`src/rtl/iccm_arb_pkg.sv`:
```
// Shared types and constants for the ICCM port arbiter: FSM state encoding,
// SRAM geometry and the SRAM idle (deselected) control levels.
package iccm_arb_pkg;

  localparam int ICCM_AW = 10;
  localparam int ICCM_DW = 32;

  typedef enum logic [1:0] {
    IDLE    = 2'd0,
    RD_PEND = 2'd1,
    RD_HOLD = 2'd2
  } arb_state_e;

  localparam logic SRAM_DESELECT_CSB = 1'b1;
  localparam logic SRAM_DESELECT_WEB = 1'b1;

endpackage

```
`src/rtl/iccm_port_arbiter_if.sv`:
```
// Requester A/B, SRAM macro and lock signals of the ICCM arbiter. The perf
// counter signals exist only when ICCM_ARB_PERF_EN is defined.
interface iccm_port_arbiter_if import iccm_arb_pkg::*; #(
  parameter int AW = ICCM_AW,
  parameter int DW = ICCM_DW
);
  // Handshakes: a requester holds req/addr/data stable until the grant it sees
  // combinationally in the same cycle; a B read response is offered with
  // b_rvalid_o and retires on the first cycle b_rready_i is also high.
  logic          lock_i;
  logic          a_req_i;
  logic          a_gnt_o;
  logic [AW-1:0] a_addr_i;
  logic [DW-1:0] a_wdata_i;
  logic [3:0]    a_wmask_i;
  logic          b_req_i;
  logic          b_gnt_o;
  logic          b_we_i;
  logic [AW-1:0] b_addr_i;
  logic [DW-1:0] b_wdata_i;
  logic [3:0]    b_wmask_i;
  logic          b_rvalid_o;
  logic [DW-1:0] b_rdata_o;
  logic          b_rready_i;
  logic          sram_csb_o;
  logic          sram_web_o;
  logic [3:0]    sram_wmask_o;
  logic [AW-1:0] sram_addr_o;
  logic [DW-1:0] sram_wdata_o;
  logic [DW-1:0] sram_rdata_i;
`ifdef ICCM_ARB_PERF_EN
  logic          perf_clr_i;
  logic [31:0]   perf_conflict_o;
`endif

  modport slave (
    input  lock_i, a_req_i, a_addr_i, a_wdata_i, a_wmask_i,
    input  b_req_i, b_we_i, b_addr_i, b_wdata_i, b_wmask_i, b_rready_i,
    input  sram_rdata_i,
`ifdef ICCM_ARB_PERF_EN
    input  perf_clr_i,
    output perf_conflict_o,
`endif
    output a_gnt_o, b_gnt_o, b_rvalid_o, b_rdata_o,
    output sram_csb_o, sram_web_o, sram_wmask_o, sram_addr_o, sram_wdata_o
  );

  modport master (
    output lock_i, a_req_i, a_addr_i, a_wdata_i, a_wmask_i,
    output b_req_i, b_we_i, b_addr_i, b_wdata_i, b_wmask_i, b_rready_i,
    output sram_rdata_i,
`ifdef ICCM_ARB_PERF_EN
    output perf_clr_i,
    input  perf_conflict_o,
`endif
    input  a_gnt_o, b_gnt_o, b_rvalid_o, b_rdata_o,
    input  sram_csb_o, sram_web_o, sram_wmask_o, sram_addr_o, sram_wdata_o
  );

endinterface

```
`src/rtl/iccm_arb_rsp_buf.sv`:
```
// B read response buffer: tracks rvalid and keeps a copy of the SRAM read data
// once B back-pressures, so later SRAM activity cannot disturb the response.
module iccm_arb_rsp_buf import iccm_arb_pkg::*; #(
  parameter int DW = ICCM_DW
) (
  input  logic          clk_i,
  input  logic          rst_i,
  input  logic          launch,
  input  logic          capture,
  input  logic          rsp_release,
  input  logic [DW-1:0] sram_rdata,
  output logic          rvalid,
  output logic [DW-1:0] rdata
);

  logic          rvalid_q;
  logic          sel_hold_q;
  logic [DW-1:0] hold_q;

  always_ff @(posedge clk_i) begin
    if (rst_i) begin
      rvalid_q   <= 1'b0;
      sel_hold_q <= 1'b0;
      hold_q     <= '0;
    end else begin
      if (launch)           rvalid_q <= 1'b1;
      else if (rsp_release) rvalid_q <= 1'b0;

      if (launch)           sel_hold_q <= 1'b0;
      else if (capture)     sel_hold_q <= 1'b1;
      else if (rsp_release) sel_hold_q <= 1'b0;

      if (capture) hold_q <= sram_rdata;
    end
  end

  // Read data is forced to zero whenever no response is being offered.
  assign rvalid = rvalid_q;
  assign rdata  = !rvalid_q ? '0 : (sel_hold_q ? hold_q : sram_rdata);

endmodule

```
`src/rtl/iccm_port_arbiter.sv`:
```
// Two-port arbiter for the single-port ICCM SRAM: A (loader) has fixed priority
// bounded by MAX_A_BURST, B (fetch) gets 1-cycle reads. Optional ICCM_ARB_PERF_EN.
module iccm_port_arbiter import iccm_arb_pkg::*; #(
  parameter int AW          = ICCM_AW,
  parameter int DW          = ICCM_DW,
  parameter int MAX_A_BURST = 8
) (
  input  logic               clk_i,
  input  logic               rst_i,
  iccm_port_arbiter_if.slave bus,
  output arb_state_e         dbg_state_o
);

  localparam int SW = $clog2(MAX_A_BURST + 1);
  localparam logic [SW-1:0] STARVE_MAX = SW'(MAX_A_BURST);

  arb_state_e    state;
  logic [SW-1:0] starve_cnt;
  logic          b_eligible;
  logic          b_cand;
  logic          b_win;
  logic          a_win;
  logic          rd_launch;
  logic          rsp_capture;
  logic          rsp_release;
  logic          rvalid;
  logic [DW-1:0] rdata;

  // B may only be granted when any outstanding response retires this cycle.
  always_comb begin
    b_eligible = !bus.lock_i && ((state == IDLE) || bus.b_rready_i);
    b_cand     = bus.b_req_i && b_eligible;
    b_win      = !rst_i && b_cand && (!bus.a_req_i || (starve_cnt == STARVE_MAX));
    a_win      = !rst_i && bus.a_req_i && !b_win;
  end

  assign rd_launch   = b_win && !bus.b_we_i;
  assign rsp_release = rvalid && bus.b_rready_i;
  assign rsp_capture = (state == RD_PEND) && !bus.b_rready_i;

  assign bus.a_gnt_o = a_win;
  assign bus.b_gnt_o = b_win;

  always_comb begin
    bus.sram_csb_o   = SRAM_DESELECT_CSB;
    bus.sram_web_o   = SRAM_DESELECT_WEB;
    bus.sram_addr_o  = {AW{1'b0}};
    bus.sram_wdata_o = {DW{1'b0}};
    bus.sram_wmask_o = 4'h0;
    if (a_win) begin
      bus.sram_csb_o   = 1'b0;
      bus.sram_web_o   = 1'b0;
      bus.sram_addr_o  = bus.a_addr_i;
      bus.sram_wdata_o = bus.a_wdata_i;
      bus.sram_wmask_o = bus.a_wmask_i;
    end else if (b_win) begin
      bus.sram_csb_o  = 1'b0;
      bus.sram_web_o  = !bus.b_we_i;
      bus.sram_addr_o = bus.b_addr_i;
      if (bus.b_we_i) begin
        bus.sram_wdata_o = bus.b_wdata_i;
        bus.sram_wmask_o = bus.b_wmask_i;
      end
    end
  end

  always_ff @(posedge clk_i) begin
    if (rst_i) begin
      state      <= IDLE;
      starve_cnt <= '0;
    end else begin
      case (state)
        IDLE:    if (rd_launch) state <= RD_PEND;
        RD_PEND: begin
          if (!bus.b_rready_i) state <= RD_HOLD;
          else if (!rd_launch) state <= IDLE;
        end
        RD_HOLD: if (bus.b_rready_i) state <= rd_launch ? RD_PEND : IDLE;
        default: state <= IDLE;
      endcase

      // Counts only A wins taken while B was waiting and could have gone.
      if (b_win || !b_cand) starve_cnt <= '0;
      else if (a_win && (starve_cnt != STARVE_MAX)) starve_cnt <= starve_cnt + 1'b1;
    end
  end

  iccm_arb_rsp_buf #(.DW(DW)) u_rsp_buf (
    .clk_i       (clk_i),
    .rst_i       (rst_i),
    .launch      (rd_launch),
    .capture     (rsp_capture),
    .rsp_release (rsp_release),
    .sram_rdata  (bus.sram_rdata_i),
    .rvalid      (rvalid),
    .rdata       (rdata)
  );

  assign bus.b_rvalid_o = rvalid;
  assign bus.b_rdata_o  = rdata;
  assign dbg_state_o    = state;

`ifdef ICCM_ARB_PERF_EN
  logic [31:0] perf_q;

  always_ff @(posedge clk_i) begin
    if (rst_i || bus.perf_clr_i) begin
      perf_q <= 32'h0;
    end else if (bus.a_req_i && bus.b_req_i && (a_win ^ b_win) && (perf_q != 32'hFFFF_FFFF)) begin
      perf_q <= perf_q + 32'h1;
    end
  end

  assign bus.perf_conflict_o = perf_q;
`endif

endmodule

```
`src/flat_wrapper.sv`:
```
// flat-port wrapper written by rule: the top's interface ports become plain ports
module iccm_port_arbiter_flat import iccm_arb_pkg::*;
#(
  parameter int AW          = ICCM_AW,
  parameter int DW          = ICCM_DW,
  parameter int MAX_A_BURST = 8
)
  (clk_i, rst_i, dbg_state_o, bus_lock_i, bus_a_req_i, bus_a_addr_i, bus_a_wdata_i, bus_a_wmask_i, bus_b_req_i, bus_b_we_i, bus_b_addr_i, bus_b_wdata_i, bus_b_wmask_i, bus_b_rready_i, bus_sram_rdata_i, bus_a_gnt_o, bus_b_gnt_o, bus_b_rvalid_o, bus_b_rdata_o, bus_sram_csb_o, bus_sram_web_o, bus_sram_wmask_o, bus_sram_addr_o, bus_sram_wdata_o);
  iccm_port_arbiter_if #(.AW(AW), .DW(DW)) bus_i ();
  input  logic clk_i;
  input  logic rst_i;
  output arb_state_e dbg_state_o;
  input wire logic [$bits(bus_i.lock_i)-1:0] bus_lock_i;
  input wire logic [$bits(bus_i.a_req_i)-1:0] bus_a_req_i;
  input wire logic [$bits(bus_i.a_addr_i)-1:0] bus_a_addr_i;
  input wire logic [$bits(bus_i.a_wdata_i)-1:0] bus_a_wdata_i;
  input wire logic [$bits(bus_i.a_wmask_i)-1:0] bus_a_wmask_i;
  input wire logic [$bits(bus_i.b_req_i)-1:0] bus_b_req_i;
  input wire logic [$bits(bus_i.b_we_i)-1:0] bus_b_we_i;
  input wire logic [$bits(bus_i.b_addr_i)-1:0] bus_b_addr_i;
  input wire logic [$bits(bus_i.b_wdata_i)-1:0] bus_b_wdata_i;
  input wire logic [$bits(bus_i.b_wmask_i)-1:0] bus_b_wmask_i;
  input wire logic [$bits(bus_i.b_rready_i)-1:0] bus_b_rready_i;
  input wire logic [$bits(bus_i.sram_rdata_i)-1:0] bus_sram_rdata_i;
  output wire logic [$bits(bus_i.a_gnt_o)-1:0] bus_a_gnt_o;
  output wire logic [$bits(bus_i.b_gnt_o)-1:0] bus_b_gnt_o;
  output wire logic [$bits(bus_i.b_rvalid_o)-1:0] bus_b_rvalid_o;
  output wire logic [$bits(bus_i.b_rdata_o)-1:0] bus_b_rdata_o;
  output wire logic [$bits(bus_i.sram_csb_o)-1:0] bus_sram_csb_o;
  output wire logic [$bits(bus_i.sram_web_o)-1:0] bus_sram_web_o;
  output wire logic [$bits(bus_i.sram_wmask_o)-1:0] bus_sram_wmask_o;
  output wire logic [$bits(bus_i.sram_addr_o)-1:0] bus_sram_addr_o;
  output wire logic [$bits(bus_i.sram_wdata_o)-1:0] bus_sram_wdata_o;
  assign bus_i.lock_i = bus_lock_i;
  assign bus_i.a_req_i = bus_a_req_i;
  assign bus_i.a_addr_i = bus_a_addr_i;
  assign bus_i.a_wdata_i = bus_a_wdata_i;
  assign bus_i.a_wmask_i = bus_a_wmask_i;
  assign bus_i.b_req_i = bus_b_req_i;
  assign bus_i.b_we_i = bus_b_we_i;
  assign bus_i.b_addr_i = bus_b_addr_i;
  assign bus_i.b_wdata_i = bus_b_wdata_i;
  assign bus_i.b_wmask_i = bus_b_wmask_i;
  assign bus_i.b_rready_i = bus_b_rready_i;
  assign bus_i.sram_rdata_i = bus_sram_rdata_i;
  assign bus_a_gnt_o = bus_i.a_gnt_o;
  assign bus_b_gnt_o = bus_i.b_gnt_o;
  assign bus_b_rvalid_o = bus_i.b_rvalid_o;
  assign bus_b_rdata_o = bus_i.b_rdata_o;
  assign bus_sram_csb_o = bus_i.sram_csb_o;
  assign bus_sram_web_o = bus_i.sram_web_o;
  assign bus_sram_wmask_o = bus_i.sram_wmask_o;
  assign bus_sram_addr_o = bus_i.sram_addr_o;
  assign bus_sram_wdata_o = bus_i.sram_wdata_o;
  iccm_port_arbiter #(.AW(AW), .DW(DW), .MAX_A_BURST(MAX_A_BURST)) u_core (.clk_i(clk_i), .rst_i(rst_i), .bus(bus_i), .dbg_state_o(dbg_state_o));
endmodule
```
`config.mk`:
```
export PLATFORM = ihp-sg13g2
export DESIGN_NAME = iccm_port_arbiter_flat
export DESIGN_NICKNAME = d
export VERILOG_FILES = /design/src/rtl/iccm_arb_pkg.sv /design/src/rtl/iccm_port_arbiter_if.sv /design/src/rtl/iccm_arb_rsp_buf.sv /design/src/rtl/iccm_port_arbiter.sv /design/src/flat_wrapper.sv
export SDC_FILE = /design/constraint.sdc
export NUM_CORES = 1
export LEC_CHECK = 0
export ABC_AREA = 1
export BUFFER_PORTS_ARGS = -buffer_cell sg13g2_buf_4
export CORE_MARGIN = 22
export CORE_UTILIZATION = 41
export CTS_BUF_LIST = sg13g2_buf_16
export CTS_CLUSTER_DIAMETER = 30
export DETAILED_ROUTE_END_ITERATION = 8
export PLACE_DENSITY = 0.89
export SYNTH_ARGS = -nofsm -noshare
export SYNTH_HDL_FRONTEND = slang
export SYNTH_SLANG_ARGS = --single-unit
```
`constraint.sdc`:
```
create_clock -name clk_i -period 1 [get_ports clk_i]
set_clock_uncertainty 0.15 [all_clocks]
set_input_delay 0.2 -clock clk_i [delete_from_list [all_inputs] [get_ports clk_i]]
set_output_delay 0.2 -clock clk_i [all_outputs]
set_load 0.1 [all_outputs]
```
==> flow_summary.json, run 1 <==
{
  "status": "stopped before the end",
  "stop_stage": "global routing",
  "firstError": "[ERROR DPL-0038] Utilization greater than 100%, impossible to legalize",
  "synth_top_cell_by_area": "dfrbpq_1",
  "clk_path_buf_depth": 2,
  "ys_top_cells_by_area": "dfrbpq_1 37%, o21ai_1 19%, a21oi_1 11%",
  "syn_area_per_cell_um2": 12.6,
  "ys_types": 21,
  "cts_sinks": 40,
  "gp_congestion": 0.668,
  "dp_hpwl_um": 16500,
  "die_h_um": 157,
  "synth_seq_cells": 40,
  "io_pins": 216,
  "grt_max_degree": 9,
  "netlist_instances": 419,
  "postGrtWorstEndpoint": "bus_sram_wdata_o[15]",
  "portBuffers": 215,
  "cts_made_buffers": 9,
  "dpl_cell_area_um2": 9680,
  "htree_levels": 3,
  "die_w_um": 157,
  "worst-ep-kind": "top-level output",
  "synth_ff_type": "dfrbpq_1",
  "rows": 29,
  "yosysSeqAreaShare": 0.372,
  "yosys_warnings": 1,
  "start_util": 0.424,
  "cts_root_buf": "buf_16",
  "synth_top_cell_area_share": 0.372,
  "syn_area_um2": 5270
}
[cells by family after synthesis]
family                    synth area share
AOI/OAI and AO/OA                    0.308
DFF                                  0.372
buffers and inverters                0.175
xor gates and xnor gates           0.00275
other                              0.00138
and+or+nand+nor                      0.142
[per-stage QoR]
| step | instances | hold WS, ps | TNS [ps] | util | worst slack [ps] |
|---|---|---|---|---|---|
| 2_1_floorplan | 458 | 109 | -57910 | - | -903 |
| 3_3_place_gp | 743 | 141 | -29750 | 0.779 | -456 |
| 3_5_place_dp | 744 | 145 | -32760 | 0.780 | -479 |
| 4_1_cts | 784 | 90.5 | -38280 | 0.974 | -553 |
[repair_timing]
item / in CTS
hold buffers: 0
endpoints found under the setup margin: 122
pin swaps: 47
setup buffers: 31
gates resized for setup: 189
[synth_stat cells, types with 3 or more instances]
library cell,count
nor2_1,10
nand2_1,24
nand2_2,32
o21ai_1,110
buf_16,3
dfrbpq_1,40
nor2b_1,5
buf_2,6
buf_4,3
buf_1,14
nor2_2,3
inv_1,86
buf_8,5
a21oi_1,66
nand3_1,3
nor3_1,4
==> run 2: changes to the inputs <==
--- a/config.mk
+++ b/config.mk
@@ -8,11 +8,9 @@
 export ABC_AREA = 1
 export BUFFER_PORTS_ARGS = -buffer_cell sg13g2_buf_4
 export CORE_MARGIN = 22
-export CORE_UTILIZATION = 41
-export CTS_BUF_LIST = sg13g2_buf_16
-export CTS_CLUSTER_DIAMETER = 30
+export CORE_UTILIZATION = 40
 export DETAILED_ROUTE_END_ITERATION = 8
-export PLACE_DENSITY = 0.89
+export PLACE_DENSITY_LB_ADDON = 0.15
 export SYNTH_ARGS = -nofsm -noshare
 export SYNTH_HDL_FRONTEND = slang
 export SYNTH_SLANG_ARGS = --single-unit
==> constraint.sdc (replaced) <==
create_clock -name clk_i -period 1.3 [get_ports clk_i]
set_clock_uncertainty 0.15 [all_clocks]
set_input_delay 0.26 -clock clk_i [delete_from_list [all_inputs] [get_ports clk_i]]
set_output_delay 0.26 -clock clk_i [all_outputs]
set_load 0.1 [all_outputs]
==> run 2 against run 1 <==
  * The flow now finishes, with violations (negative setup slack)
  * Synthesized cell count did not move
  * Synthesized area unchanged
==> flow_summary.json, run 2 <==
{
  "syn_area_per_cell_um2": 12.6,
  "ys_top_cells_by_area": "dfrbpq_1 37%, o21ai_1 19%, a21oi_1 11%",
  "layout_common_cells": "149 x buf_4, 118 x buf_8, 110 x o21ai_1",
  "wl_per_cell_um": 29.4,
  "drive_gt1_frac": 0.500,
  "vias": 4191,
  "wl_metal2_um": 11600,
  "avgViaCountPerCell": 5.44,
  "maxCapViolCount": 0,
  "core_um2": 13000,
  "p_per_area_nw_per_um2": 292,
  "place_ws_ps": -495,
  "worst-setup-path-type": "reg -> out",
  "start_util": 0.407,
  "rr_worst_depth": 7,
  "die_h_um": 159,
  "cp-start-kind": "register",
  "fin_util": 0.886,
  "worstMarginPinSlew_ps": 224,
  "timing.final.ws_setup_ps": -501,
  "cts_made_buffers": 9,
  "crit_arrival_ps": 1390,
  "hold_viol": 0,
  "drt_pass1_iterations": 5,
  "cts_sinks": 40,
  "report.final.slew_viol_count": 0,
  "fillers": 356,
  "grt_antenna_before_repair": 0,
  "synth_seq_cells": 40,
  "synthMostInstantiatedCell": "o21ai_1",
  "wl_metal3_um": 9920,
  "multi_input_area_um2": 2610,
  "netlist_instances": 419,
  "drtIter0Drc": 231,
  "htree_levels": 3,
  "reg2reg_from": "u_core.dbg_state_o[0]",
  "nWellTaps": 0,
  "dp_hpwl_um": 15900,
  "cts_root_buf": "buf_4",
  "status": "complete, but fails checks",
  "grt_use_total": 0.113,
  "grt_max_degree": 9,
  "ir_drop_mv": 4.76,
  "remaining_drc_errors": 0,
  "synth_top_cell_by_area": "dfrbpq_1",
  "hp-start": "bus_sram_rdata_i[5]",
  "yosys_warnings": 1,
  "wl_metal4_um": 1090,
  "path_max_fanout": 8,
  "regArea_um2": 1970,
  "die_w_um": 159,
  "hold_path_depth": 3,
  "grt_pass1_vias": 4182,
  "synth_ff_type": "dfrbpq_1",
  "fmax_mhz": 555,
  "portBuffers": 215,
  "slew_headroom": 0.911,
  "io_pins": 216,
  "final_common_cell": "buf_4",
  "regMostFlops": "u_core.u_rsp_buf.hold_q",
  "clock_latency_ps": 220,
  "drv_fanout": 0,
  "cts.clk_slew.worst_paths_ps": 50,
  "fin_crit_sh": 1.39,
  "power_w": 0.00335,
  "wl_um": 22600,
  "grt_overflow_total": 0,
  "hold_path.class": "in -> reg",
  "ant_nets": 0,
  "ys_types": 21,
  "setup_viol_count_final": 81,
  "rows": 30,
  "cts_tree": "built",
  "die_area_um2": 25200,
  "yosysSeqAreaShare": 0.372,
  "leakagePower_nw": 279,
  "crit_path_start": "u_core.starve_cnt[3]",
  "gp_congestion": 0.656,
  "critPathCaptureType": "output port",
  "violations": "negative setup slack",
  "ys_top_cells_by_count": "110 x o21ai_1, 86 x inv_1, 66 x a21oi_1, 40 x dfrbpq_1, 32 x nand2_2",
  "rsz0062_at_grt": "yes",
  "clk_path_buf_depth": 2,
  "period_minus_slack_ps": 1800,
  "syn_area_um2": 5270,
  "diodes": 0,
  "finalSetupTns_ps": -21260,
  "required_ps": 890,
  "layout.nets": 896,
  "grt_pass1_wl_um": 31600,
  "synth_top_cell_area_share": 0.372,
  "largest_register_ffs": 32,
  "area_growth_pct": 118
}
[run 2: power breakdown]
part | switching (W) | total, W | internal [W]
logic | 0.000561 | 0.00105 | 0.000488
clock network | 0.000298 | 0.000613 | 0.000315
registers | 0.00000381 | 0.00168 | 0.00168
total | 0.000863 | 0.00335 | 0.00248
[run 2: final cells by class]
class	count	share of cell area
timing repair buffer	327	0.518
multi-input combinational	261	0.227
sequential	40	0.172
inverter	86	0.0419
tie	40	0.0253
clock buffer	16	0.0158
[run 2: through the flow]
stage / cell area, um^2 / std cells / hold slack (ps)
6_report: 11500 / 770 / 94.5
5_1_grt: 11500 / 770 / 74.3
3_5_place_dp: 9320 / 722 / 148
3_3_place_gp: 9300 / 719 / 141
4_1_cts: 11100 / 764 / 77.9
2_1_floorplan: 5910 / 458 / 126
[run 2: worst paths after layout]
kind / slack, ps / endpoint
worst min-delay path: 90 / u_core.u_rsp_buf.hold_q[5]
worst min register to register: 160 / u_core.u_rsp_buf.hold_q[20]
worst max-delay path: -500 / bus_sram_wdata_o[22]
worst max register to register: 40 / u_core.u_rsp_buf.hold_q[3]
[run 2: cell families after synthesis]
logic type,after synthesis,share of synthesized area
AOI/OAI and AO/OA,178,0.308
other,1,0.00138
DFF,40,0.372
xor gates and xnor gates,1,0.00275
buffers and inverters,117,0.175
and+or+nand+nor,82,0.142
[run 2: repair_timing]
action / in CTS / in global routing
resized for setup: 161 / 34
pin swaps: 35 / 12
setup endpoints to repair: 82 / 83
hold buffers: 0 / 0
setup buffers: 26 / 8
[run 2: worst max-delay path, stage by stage, from the launching register on]
cell and delay, ps:
dfrbpq_2 200, inv_2 30, nor2_2 30, nand2_2 40, nand2_2 60, nand2_2 60
buf_1 80, nand2_2 80, buf_8 120, buf_8 90, o21ai_1 200, buf_8 170
[run 2: per-layer routing]
layer,vias to the layer above,global-route usage,part of all wire
Metal5,-,0,0.00066
Metal4,3,0.00269,0.048
Metal3,179,0.175,0.44
Metal2,1970,0.285,0.51
Metal1,2039,-,-
No activity file was read; power rests on OpenSTA's default activity.
==> run 3: changes to the inputs <==
--- a/config.mk
+++ b/config.mk
@@ -9,6 +9,7 @@
 export BUFFER_PORTS_ARGS = -buffer_cell sg13g2_buf_4
 export CORE_MARGIN = 22
 export CORE_UTILIZATION = 40
+export CTS_BUF_LIST = sg13g2_buf_8
 export DETAILED_ROUTE_END_ITERATION = 8
 export PLACE_DENSITY_LB_ADDON = 0.15
 export SYNTH_ARGS = -nofsm -noshare
==> run 3 against run 2 <==
  * The flow still finishes with violations (negative setup slack)
  * Fmax grew 5.2%
  * Power rose by 7.7%
  * Die area unchanged
  * Critical path type unchanged
  * First-iteration DRC count rose by 20%
  * Setup slack improved by 88 ps
  * Combinational power barely moved
  * Sequential share of layout area increased by 0.080 points
  * Cell count down 0.26%
  * Cell area decreased by 0.55%
  * Global-route usage shrank 0.12 points
==> flow_summary.json, run 3 (synthesis gave the netlist of run 2 again) <==
{
  "dp.cells": 722,
  "die_h_um": 159,
  "fillers": 364,
  "r2r-end": "u_core.u_rsp_buf.hold_q[8]",
  "drive_gt1_frac": 0.497,
  "diodes": 0,
  "fmax_mhz": 584,
  "crit_path_start": "u_core.starve_cnt[0]",
  "ant_nets": 0,
  "drt_pass1_iterations": 4,
  "htree_levels": 3,
  "clock_latency_ps": 170,
  "portBuffers": 215,
  "hold_path.class": "in -> reg",
  "fin_crit_sh": 1.32,
  "io_pins": 216,
  "crit_arrival_ps": 1300,
  "multi_input_area_um2": 2590,
  "violations": "negative setup slack",
  "layout_common_cells": "140 x buf_4, 120 x buf_8, 110 x o21ai_1",
  "hp-start": "bus_sram_rdata_i[30]",
  "wl_um": 23400,
  "remaining_drc_errors": 0,
  "cts_made_buffers": 9,
  "layout.nets": 894,
  "gp_congestion": 0.656,
  "hold_buffers": 0,
  "cts_root_buf": "buf_8",
  "drtIter0Drc": 277,
  "clk_path_buf_depth": 2,
  "start_util": 0.407,
  "die_area_um2": 25200,
  "slew_headroom": 0.920,
  "period_minus_slack_ps": 1710,
  "final_common_cell": "buf_4",
  "cts_sinks": 40,
  "status": "complete, but fails checks",
  "avgViaCountPerCell": 5.48,
  "cts.clk_slew.worst_paths_ps": 30,
  "dpl_cell_area_um2": 9320,
  "finalSetupTns_ps": -18380,
  "critPathCaptureType": "output port",
  "report.final.slew_viol_count": 0,
  "hold_path_depth": 3,
  "vias": 4212,
  "required_ps": 890,
  "grt_overflow_total": 0,
  "ir_drop_mv": 7.26,
  "setup_viol_count_final": 61,
  "largest_register_ffs": 32,
  "regArea_um2": 1970,
  "path_max_fanout": 8,
  "core_um2": 13000,
  "fin_cells": 768,
  "cp-start-kind": "register",
  "reg2reg_slack_ps": 60,
  "power_w": 0.00360,
  "rows": 30,
  "grt_pass1_wl_um": 31200,
  "maxCapViolCount": 0,
  "grt_use_total": 0.111,
  "timing.final.ws_setup_ps": -412,
  "wl_per_cell_um": 30.5,
  "leakagePower_nw": 281,
  "fin_util": 0.881,
  "grt_antenna_before_repair": 0,
  "reg2reg_from": "u_core.dbg_state_o[0]",
  "grt_max_degree": 9,
  "cts_tree": "built",
  "fin_area_um2": 11400,
  "rr_worst_depth": 7,
  "die_w_um": 159,
  "regMostFlops": "u_core.u_rsp_buf.hold_q",
  "nWellTaps": 0,
  "min_to": "u_core.u_rsp_buf.hold_q[30]",
  "hold_viol": 0,
  "grt_pass1_vias": 4113,
  "p_per_area_nw_per_um2": 316,
  "area_growth_pct": 117,
  "worstMarginPinSlew_ps": 200,
  "worst-setup-path-type": "reg -> out",
  "rsz0062_at_grt": "yes",
  "dp_hpwl_um": 15900,
  "drv_fanout": 0
}
-- run 3: cell types whose count changed in the layout (fill, tap and decap cells not counted), sizes merged --
cell,change
buf,-9
inv,+7
-- run 3: worst max-delay path, stage by stage (launching register included) --
cell and delay, ps:
dfrbpq_1 190, nor2_2 50, nand2_2 40, nand2_2 70, nand2_2 60, buf_2 90, nand2_2 80, buf_8 120
buf_16 80, o21ai_1 170, buf_8 160
-- run 3: worst max path at each step --
stage                           endpoint  slack [ps]  depth (start not counted)
floorplan           bus_sram_wdata_o[11]        -660                          8
global placement    bus_sram_wdata_o[12]        -240                         11
detailed placement  bus_sram_wdata_o[15]        -500                         12
CTS                 bus_sram_wdata_o[15]        -330                         12
global route              bus_sram_web_o        -500                         13
finish               bus_sram_wdata_o[5]        -410                         10
-- run 3: metal layers --
metal   part of all wire  routed length (um)  vias up  track usage
Metal4             0.054                1270        0      0.00161
Metal3              0.43               10000      193        0.173
Metal5                 0                   0        -            0
Metal2              0.52               12200     1984        0.284
Metal1                 -                   -     2035            -
-- run 3: repair_timing --
action,in CTS,in global routing
pin swaps,16,34
setup buffers,17,14
setup endpoints to repair,78,82
hold endpoints to repair,0,0
resized for setup,128,56
-- run 3: stage by stage --
stage | hold slack [ps] | setup WS, ps
5_1_grt | 138 | -498
3_5_place_dp | 148 | -495
6_report | 150 | -412
4_1_cts | 130 | -330
2_1_floorplan | 126 | -663
3_3_place_gp | 141 | -243
-- run 3: where the power goes --
group / switching [W] / internal (W)
clock: 0.000350 / 0.000525
combinational: 0.000563 / 0.000476
sequential: 0.00000393 / 0.00169
total: 0.000917 / 0.00269
-- run 3: area by class of cell --
class / instances / share of cell area
sequential: 40 / 0.172
clock inverter: 7 / 0.00334
clock buffer: 9 / 0.0186
tie: 40 / 0.0254
timing repair buffer: 325 / 0.511
inverter: 86 / 0.0418
multi-input combinational: 261 / 0.227
==> run 4: changes to the inputs <==
--- a/config.mk
+++ b/config.mk
@@ -12,6 +12,7 @@
 export CTS_BUF_LIST = sg13g2_buf_8
 export DETAILED_ROUTE_END_ITERATION = 8
 export PLACE_DENSITY_LB_ADDON = 0.15
+export REMOVE_ABC_BUFFERS = 1
 export SYNTH_ARGS = -nofsm -noshare
 export SYNTH_HDL_FRONTEND = slang
 export SYNTH_SLANG_ARGS = --single-unit
==> run 4 against run 3 <==
  * The flow still finishes with violations (negative setup slack)
  * Register-to-register slack better by 30 ps
  * Hold slack worse by 3.9 ps
  * Core utilization down 2.6 points
  * Routed wire length down 7.8%
  * Power down 1.4%
  * Sequential power about the same
  * Cell area down 2.9%
  * Count of clock-buffer cells in the layout unchanged
  * Critical path type unchanged
  * Critical endpoint is now bus_sram_wdata_o[10]
==> flow_summary.json, run 4 (synthesis gave the netlist of run 2 again) <==
{
  "clk_path_buf_depth": 2,
  "maxCapViolCount": 0,
  "cp_slowest_cell": "dfrbpq_2",
  "crit_chain": "inv_2 -> nor2_2 -> nand2_2 -> nand2_2 -> nand2_2 -> buf_8 -> nand2_2 -> buf_8 -> buf_8 -> o21ai_1 -> buf_8",
  "diodes": 0,
  "power_w": 0.00355,
  "clock_latency_ps": 170,
  "cts_tree": "built",
  "slew_headroom": 0.916,
  "ir_drop_mv": 7.43,
  "grt_use_total": 0.108,
  "largest_register_ffs": 32,
  "period_minus_slack_ps": 1700,
  "drt_pass1_iterations": 4,
  "fin_util": 0.855,
  "portBuffers": 215,
  "worstMarginPinSlew_ps": 211,
  "regMostFlops": "u_core.u_rsp_buf.hold_q",
  "max_stage_delay_ps": 180,
  "hp-start": "bus_sram_rdata_i[5]",
  "layout_common_cells": "137 x buf_4, 124 x buf_8, 110 x o21ai_1",
  "drtIter0Drc": 205,
  "hold_viol": 0,
  "path_max_fanout": 8,
  "place_ws_ps": -353,
  "cts_root_buf": "buf_8",
  "wl_um": 21600,
  "start_util": 0.407,
  "drv_fanout": 0,
  "reg2reg_from": "u_core.dbg_state_o[0]",
  "crit_buf_inv": 5,
  "die_area_um2": 25200,
  "io_pins": 216,
  "cts_sinks": 40,
  "cp-start-kind": "register",
  "vias": 3911,
  "hold_slack_ps": 146,
  "hold_buffers": 0,
  "grt_pass1_vias": 3938,
  "core_um2": 13000,
  "required_ps": 890,
  "finalSetupTns_ps": -16520,
  "nWellTaps": 0,
  "rows": 30,
  "leakagePower_nw": 286,
  "drive_gt1_frac": 0.504,
  "violations": "negative setup slack",
  "ant_nets": 0,
  "grt_max_degree": 9,
  "fmax_mhz": 587,
  "cts_made_buffers": 9,
  "wl_per_cell_um": 28.9,
  "die_h_um": 159,
  "critPathCaptureType": "output port",
  "final_common_cell": "buf_4",
  "dp_hpwl_um": 16400,
  "rsz0062_at_grt": "yes",
  "crit_arrival_ps": 1290,
  "crit_path_start": "u_core.starve_cnt[3]",
  "report.final.slew_viol_count": 0,
  "gp_congestion": 0.675,
  "grt_overflow_total": 0,
  "die_w_um": 159,
  "layout.nets": 881,
  "hold_path.class": "in -> reg",
  "p_per_area_nw_per_um2": 321,
  "grt_pass1_wl_um": 30000,
  "timing.final.ws_setup_ps": -403,
  "cts.clk_slew.worst_paths_ps": 30,
  "status": "complete, but fails checks",
  "setup_viol_count_final": 56,
  "worst-setup-path-type": "reg -> out",
  "htree_levels": 3,
  "area_growth_pct": 110,
  "grt_antenna_before_repair": 0,
  "avgViaCountPerCell": 5.23,
  "remaining_drc_errors": 0,
  "fin_crit_sh": 1.31,
  "cp_top_family": "buffers and inverters"
}
[run 4: cell count changes in the layout (fill, tap and decap cells not counted), moves of 3 or more]
| cell | previous run | this run |
|---|---|---|
| inv_1 | 90 | 83 |
| buf_8 | 120 | 124 |
| buf_16 | 16 | 9 |
| nand2_2 | 36 | 40 |
| buf_1 | 37 | 34 |
| buf_4 | 140 | 137 |
| nand2_1 | 20 | 16 |
| buf_2 | 21 | 17 |
[run 4: path summary, 6_finish.rpt]
check | to | slack [ps] | cells after the start
min reg2reg | u_core.u_rsp_buf.hold_q[2] | 150 | 2
max | bus_sram_wdata_o[10] | -400 | 11
max reg2reg | u_core.u_rsp_buf.hold_q[1] | 90 | 7
min | u_core.u_rsp_buf.hold_q[5] | 150 | 3
[run 4: power breakdown]
part | internal [W] | switching (W)
clock | 0.000508 | 0.000321
sequential | 0.00169 | 0.00000377
combinational | 0.000477 | 0.000555
[run 4: layout make-up]
| cell class | instances | area (um^2) |
|---|---|---|
| tie | 40 | 290 |
| inverter | 86 | 488 |
| fill | 428 | 1880 |
| sequential | 40 | 1970 |
| clock buffer | 9 | 212 |
| timing repair buffer | 312 | 5510 |
| multi-input combinational | 261 | 2610 |
[run 4: stage by stage]
stage / instance area (um^2) / instances
after floorplan: 5100 / 427
after global placement: 9080 / 719
after detailed placement: 9080 / 719
after CTS: 10400 / 731
after global routing: 11100 / 748
final: 11100 / 748
[run 4: worst register-to-register path, stage delays in order (launching register included)]
cell and delay (ps):
dfrbpq_2 180, buf_1 110, nor2b_1 150, nand2_1 90
buf_1 120, buf_1 130, o21ai_1 100, a21oi_1 50
[run 4: layer usage]
metal   track usage  wire length, um
Metal4      0.00430              740
Metal2        0.259            11100
Metal3        0.180             9720
Metal5            0                8
[run 4: repair_timing]
action / in CTS / in global routing
setup buffers: 3 / 19
endpoints found under the setup margin: 80 / 82
resized for setup: 140 / 65
pin swaps: 16 / 21
